--- src/rtl/loader_pkg.sv ---
// Shared types and constants for the operand loader front end.
// Holds the capture-sequence state encoding and the default operand width.
// No ports; imported by operand_loader and key_debounce.
package loader_pkg;

    // Default operand width; the downstream add/sub unit is 2**2 = 4 bits wide.
    localparam int LOADER_W = 4;

    // Encoding doubles as the LED stage value, so the order is fixed.
    typedef enum logic [1:0] {
        WAIT_A  = 2'd0,
        WAIT_B  = 2'd1,
        WAIT_OP = 2'd2,
        RUN     = 2'd3
    } loader_state_t;

endpackage

--- src/rtl/key_debounce.sv ---
// Pushbutton conditioner: 2-flop synchronizer, stability counter, press pulse.
// Ports: CLOCK_50/reset (async high), key_n raw active-low key, press 1-cycle pulse.
// Latency: press is high after edge DEBOUNCE_CYCLES+3, counting the first edge that samples key_n=0 as edge 1.
module key_debounce
    import loader_pkg::*;
#(
    parameter int DEBOUNCE_CYCLES = 500000
) (
    input  logic CLOCK_50,
    input  logic reset,
    input  logic key_n,
    output logic press
);

    localparam int CNT_W = (DEBOUNCE_CYCLES > 1) ? $clog2(DEBOUNCE_CYCLES) : 1;
    localparam logic [CNT_W-1:0] CNT_LAST = CNT_W'(DEBOUNCE_CYCLES - 1);

    logic             sync1_q, sync2_q;
    logic             stable_q, stable_d;
    logic             stable_prev_q;
    logic [CNT_W-1:0] cnt_q, cnt_d;
    logic             press_q;

    // Counter clears whenever the synchronized level agrees with stable, so any
    // bounce shorter than DEBOUNCE_CYCLES cycles restarts the count.
    always_comb begin
        stable_d = stable_q;
        cnt_d    = '0;
        if (sync2_q != stable_q) begin
            if (cnt_q == CNT_LAST) begin
                stable_d = sync2_q;
            end else begin
                cnt_d = cnt_q + 1'b1;
            end
        end
    end

    always_ff @(posedge CLOCK_50 or posedge reset) begin
        if (reset) begin
            // Idle level is released (1): a key held through reset counts as a new press.
            sync1_q       <= 1'b1;
            sync2_q       <= 1'b1;
            stable_q      <= 1'b1;
            stable_prev_q <= 1'b1;
            cnt_q         <= '0;
            press_q       <= 1'b0;
        end else begin
            sync1_q       <= key_n;
            sync2_q       <= sync1_q;
            stable_q      <= stable_d;
            cnt_q         <= cnt_d;
            stable_prev_q <= stable_q;
            // Falling edge of the debounced level only; release is ignored.
            press_q       <= stable_prev_q & ~stable_q;
        end
    end

    assign press = press_q;

endmodule

--- src/rtl/operand_loader.sv ---
// Three-press capture sequencer: A, then B, then add/sub select; holds them stable with valid.
// Ports: CLOCK_50/reset (async high), key_n, sw_data, sw_op in; a, b, op, valid, start, stage out.
// Switches are sampled only on the capture edge; between presses they never reach the outputs.
module operand_loader
    import loader_pkg::*;
#(
    parameter int W               = LOADER_W,
    parameter int DEBOUNCE_CYCLES = 500000
) (
    input  logic         CLOCK_50,
    input  logic         reset,
    input  logic         key_n,
    input  logic [W-1:0] sw_data,
    input  logic         sw_op,
    output logic [W-1:0] a,
    output logic [W-1:0] b,
    output logic         op,
    output logic         valid,
    output logic         start,
    output logic [1:0]   stage
);

    logic press;

    loader_state_t state_q, state_d;
    logic [W-1:0]  a_q, a_d;
    logic [W-1:0]  b_q, b_d;
    logic          op_q, op_d;
    logic          valid_q, valid_d;
    logic          start_q, start_d;

    key_debounce #(
        .DEBOUNCE_CYCLES (DEBOUNCE_CYCLES)
    ) u_key_debounce (
        .CLOCK_50 (CLOCK_50),
        .reset    (reset),
        .key_n    (key_n),
        .press    (press)
    );

    always_comb begin
        state_d = state_q;
        a_d     = a_q;
        b_d     = b_q;
        op_d    = op_q;
        valid_d = valid_q;
        start_d = 1'b0;
        if (press) begin
            unique case (state_q)
                WAIT_A: begin
                    a_d     = sw_data;
                    state_d = WAIT_B;
                end
                WAIT_B: begin
                    b_d     = sw_data;
                    state_d = WAIT_OP;
                end
                WAIT_OP: begin
                    op_d    = sw_op;
                    valid_d = 1'b1;
                    start_d = 1'b1;
                    state_d = RUN;
                end
                RUN: begin
                    // Operands stay visible until recaptured; only valid drops.
                    valid_d = 1'b0;
                    state_d = WAIT_A;
                end
                default: state_d = WAIT_A;
            endcase
        end
    end

    always_ff @(posedge CLOCK_50 or posedge reset) begin
        if (reset) begin
            state_q <= WAIT_A;
            a_q     <= '0;
            b_q     <= '0;
            op_q    <= 1'b0;
            valid_q <= 1'b0;
            start_q <= 1'b0;
        end else begin
            state_q <= state_d;
            a_q     <= a_d;
            b_q     <= b_d;
            op_q    <= op_d;
            valid_q <= valid_d;
            start_q <= start_d;
        end
    end

    assign a     = a_q;
    assign b     = b_q;
    assign op    = op_q;
    assign valid = valid_q;
    assign start = start_q;
    assign stage = 2'(state_q);

endmodule

--- config.mk ---
export PLATFORM = ihp-sg13g2
export DESIGN_NAME = operand_loader
export DESIGN_NICKNAME = d
export VERILOG_FILES = /design/src/rtl/loader_pkg.sv /design/src/rtl/key_debounce.sv /design/src/rtl/operand_loader.sv
export SDC_FILE = /design/constraint.sdc
export NUM_CORES = 1
export LEC_CHECK = 0
export BUFFER_PORTS_ARGS = -buffer_cell sg13g2_buf_4
export CORE_MARGIN = 20
export CORE_UTILIZATION = 35
export DETAILED_ROUTE_END_ITERATION = 6
export HOLD_SLACK_MARGIN = 0.02
export PLACE_DENSITY = 0.62
export SYNTH_ARGS = -nofsm -noshare
export SYNTH_HDL_FRONTEND = slang
export SYNTH_SLANG_ARGS = --single-unit
--- constraint.sdc ---
create_clock -name CLOCK_50 -period 2.41 [get_ports CLOCK_50]
set_clock_uncertainty 0.05 [all_clocks]
set_input_delay 0.482 -clock CLOCK_50 [delete_from_list [all_inputs] [get_ports CLOCK_50]]
set_output_delay 0.482 -clock CLOCK_50 [all_outputs]
set_load 0.05 [all_outputs]
## After elaboration in Yosys (flattened, before gate mapping)

Cells that the tools add are included.

| cells by class | value |
|---|---|
| mux-type cells | 6 |
| add/subtract/negate cells | 1 |
| bitwise operators | 2 |
| reductions and logical operators | 7 |
| equality and inequality tests | 5 |

Operators by type and width:

| operator | count |
|---|---|
| $mux W19 | 2 |
| $add A19 B1 Y19 const B | 1 |
| $eq A19 B19 Y1 const B | 1 |
| $reduce_and A2 Y1 | 5 |
| $pmux W2 S4 | 1 |
| $eq A2 B2 Y1 const B | 2 |
| $eq A2 B1 Y1 const B | 1 |
| $logic_not A2 Y1 | 1 |
| $mux W1 | 2 |
| $pmux W1 S2 | 1 |
| $reduce_bool A2 Y1 | 1 |
| $and A1 B1 Y1 | 1 |
| $ne A1 B1 Y1 | 1 |
| $not A1 Y1 | 1 |

| word-level totals | value |
|---|---|
| logic and storage cells | 33 |
| bits in registers | 37 |
| output and inout port bits | 13 |
| input bits | 8 |

## Depth between registers and ports, before layout

| depth | value |
|---|---|
| depth in word-level cells | 3 |
| mapped depth | 5 |

## Modules after synthesis

A second synthesis with hierarchy kept.

| second synthesis, totals | value |
|---|---|
| cell total of the unflattened synthesis | 144 |
| area total of the unflattened synthesis | 2961.1 um2 |

By module, submodules not included:

| module | area an instance (um2) | times used | cells an instance | sequential area each (um2) |
|---|---|---|---|---|
| key_debounce | 2032.1 | 1 | 110 | 1175.7 |
| operand_loader | 929.0 | 1 | 34 | 636.9 |

## Worst setup path before layout

Ideal clock, no wire load.

| timing | value |
|---|---|
| path kind | register to register |
| start | register u_key_debounce.cnt_q[7] |
| end | register u_key_debounce.cnt_q[17] |
| setup slack | 1.215 ns |
| cell stages (with the launch flop) | 5 |
| path buffers | 0 |
| data required time | 2.218 ns |
| arrival time | 1.003 ns |
| period minus slack after synthesis | 1.195 ns |
| cell sequence | dfrbpq_1 > nand4_1 > nor4_2 > mux2_1 > nor4_1 |

| between the ends | value |
|---|---|
| word-level cells in the longest chain between the ends | 3 |
| elaborated cells on any way between the ends | 4 |
| classes of those cells | add/sub: 1; eq/ne: 1; mux: 2 |

Ends and longest elaborated chain:

| what | RTL line | text |
|---|---|---|
| start: declaration | key_debounce.sv:21 | `logic [CNT_W-1:0] cnt_q, cnt_d;` |
| start signal: assignment | key_debounce.sv:51 | `cnt_q <= cnt_d;` |
| $add A19 B1 Y19 or $eq A19 B19 Y1 (tied branches) | key_debounce.sv:33, key_debounce.sv:30 |  |
| $mux W19 * | key_debounce.sv:30 | `if (cnt_q == CNT_LAST) begin` |
| $mux W19 * | key_debounce.sv:29 | `if (sync2_q != stable_q) begin` |
| named net u_key_debounce.cnt_d[17] | key_debounce.sv:21 |  |

The timed path passes the listed nets; every way through them passes the cells marked *.
A chain may end at the register's enable or synchronous reset.

## Worst setup path in the final report

| timing | value |
|---|---|
| start | register u_key_debounce.cnt_q[0] |
| end | register u_key_debounce.cnt_q[17] |

The elaborated chain is that of the path after synthesis.

==> flow_summary.json <==
{
  "slew_headroom": 0.851,
  "fin_crit_sh": 0.567,
  "ios": 21,
  "antenna_left": 0,
  "synth_common_cells": "dfrbpq_1 (37), nor2_1 (16), xnor2_1 (14)",
  "cts_resized": 0,
  "holdBufCountCts": 0,
  "clock_latency_ns": 0.22,
  "synth_top_area_share": 0.616,
  "metal3_length_microns": 2080,
  "clock_path_buffers": 2,
  "cts_tree": "built",
  "place.gp.congestion": 0.501,
  "dr.max_layer_used": "Metal4",
  "cp_max_fo": 6,
  "maxCapViolCount": 0,
  "fin_util": 0.430,
  "synth.largest_area_cell": "dfrbpq_1",
  "fin_crit_ns": 1.37,
  "grt_first_pass_wirelength_microns": 7350,
  "die_y_microns": 132,
  "arrival_ns": 1.40,
  "post-route-drc-count": 0,
  "ys_warn_count": 1,
  "grt_pass1_vias": 1191,
  "drt-initial-drc-count": 38,
  "path_class": "reg -> reg",
  "antennaDiodeCount": 0,
  "synth_most_common_cell": "dfrbpq_1",
  "die_w_microns": 132,
  "endpoint_kind": "flip-flop",
  "cts-root-buf": "buf_4",
  "vias": 1100,
  "nets": 184,
  "syn_inst": 141,
  "slew_violations": 0,
  "ys_ff_latch": 37,
  "synth_area_sq_um": 2940,
  "p_per_area_nw_per_um2": 337,
  "core_area_sq_um": 7930,
  "outcome": "finished, final reports clean",
  "port-buffer-count": 20,
  "drv_fanout": 0,
  "post-cts-setup-buffers": 0,
  "p_leak_nw": 298,
  "ys_seq_area_frac": 0.616,
  "syn_nets": 149,
  "start_kind": "flip-flop",
  "wl_metal2_microns": 2220,
  "synthTopCellsByArea": "dfrbpq_1 (62%), mux2_1 (7.4%), xnor2_1 (6.9%)",
  "setup_viol": 0,
  "vias_per_cell": 6.21,
  "timing.fmax_mhz": 731,
  "synth-main-ff-cell": "dfrbpq_1",
  "antenna_found_initial": 0,
  "taps": 0,
  "tightest_slew_ns": 0.373,
  "dp_hpwl_microns": 3220,
  "rows": 23,
  "max-vdd-ir-drop_mv": 1.91,
  "wl_metal4_microns": 9,
  "synthToLayoutAreaGrowth_pct": 15.8,
  "whs_ns": 0.145,
  "final.setup.tns_ns": 0,
  "finalHoldViolCount": 0,
  "required_ns": 2.44,
  "gr-usage-all-layers": 0.0388,
  "syn_area_per_cell_sq_um": 20.9,
  "firstDrtPassIters": 4,
  "wirelength_microns": 4310,
  "layout-drive-gt1-share": 0.169,
  "hold_path_class": "reg -> reg",
  "dieArea_sq_um": 17300,
  "grt_start_max_net_pins": 9,
  "cts_htree_levels": 3,
  "start_util": 0.371,
  "wl_per_cell_microns": 24.3,
  "path_clk_slew_ns": 0.04,
  "cts_sinks": 37,
  "cts_buffers": 9,
  "yosys.cell_types.count": 22,
  "grt-ovfl-total": 0,
  "rsz0062_at_grt": "no"
}
==> cell usage in the layout (no fill, tap or decap), types with 2 or more instances in the layout <==
master and n:
and4_1 2, nand4_1 4, buf_4 29, nor2_1 16, xor2_1 4, dfrbpq_1 37
inv_1 13, nand2_1 4, buf_1 9, nor4_1 10, xnor2_1 14, mux2_1 12
nor3_1 9, nand3_1 6
==> through the flow <==
stage | cell area (sq um) | instances | power [mW] | worst slack (ns)
after floorplan | 2940 | 141 | 0.866 | 1.03
after global placement | 3260 | 165 | 0.882 | 1.11
after detailed placement | 3260 | 165 | 0.884 | 1.04
after CTS | 3410 | 177 | 1.16 | 1.02
after global routing | 3410 | 177 | 1.19 | 0.932
final | 3410 | 177 | 1.15 | 1.04
==> report_power, final <==
| part | internal (mW) | switching (mW) |
|---|---|---|
| Sequential | 0.835 | 0.00459 |
| Combinational | 0.0140 | 0.0202 |
| Clock | 0.140 | 0.134 |
==> area by class of cell <==
cell class | instances | area, sq um
clock buffers | 9 | 131
multi-input cells | 89 | 1040
repair buffers | 29 | 356
flip-flops and latches | 37 | 1810
fillers | 481 | 4520
inverters | 10 | 54.4
clock inverters | 3 | 16.3
==> per-layer routing <==
layer / GRT usage / vias up
Metal4: 0 / 0
Metal1: - / 586
Metal2: 0.0915 / 510
Metal5: 0 / -
Metal3: 0.0664 / 4
==> worst max-delay path: stages (launching register included) <==
cell and delay (ns):
dfrbpq_1 0.24, nand4_1 0.30, nor4_2 0.29, mux2_1 0.21, nor4_1 0.13
==> final timing paths <==
path | start | endpoint | slack [ns] | cells past startpoint
min reg2reg | u_key_debounce.sync1_q | u_key_debounce.sync2_q | 0.15 | 0
max | u_key_debounce.cnt_q[0] | u_key_debounce.cnt_q[17] | 1.04 | 4
min in group asynchronous | reset | u_key_debounce.sync2_q | 0.44 | 2
max reg2reg | u_key_debounce.cnt_q[0] | u_key_debounce.cnt_q[17] | 1.04 | 4
max in group asynchronous | reset | u_key_debounce.cnt_q[8] | 1.35 | 4
min | u_key_debounce.sync1_q | u_key_debounce.sync2_q | 0.15 | 0
==> registers in the layout, summed over array words and instances (netlist names) <==
| register | cells |
|---|---|
| b | 4 |
| u_key_debounce.sync2_q | 1 |
| u_key_debounce.stable_prev_q | 1 |
| valid | 1 |
| u_key_debounce.stable_q | 1 |
| u_key_debounce.press | 1 |
| u_key_debounce.cnt_q | 19 |
| start | 1 |
| op | 1 |
| stage | 2 |
| a | 4 |
| u_key_debounce.sync1_q | 1 |
==> kinds of logic (layout without fill, tap and decap cells) <==
family / Yosys count / in the layout / share of synthesized area
AOI/OAI and AO/OA: 3 / 3 / 0.0105
DFF: 37 / 37 / 0.616
buffers and inverters: 15 / 51 / 0.0314
and+or+nand+nor: 56 / 56 / 0.179
xor gates and xnor gates: 18 / 18 / 0.0888
muxes: 12 / 12 / 0.0740
(Power assumes the default switching activity.)
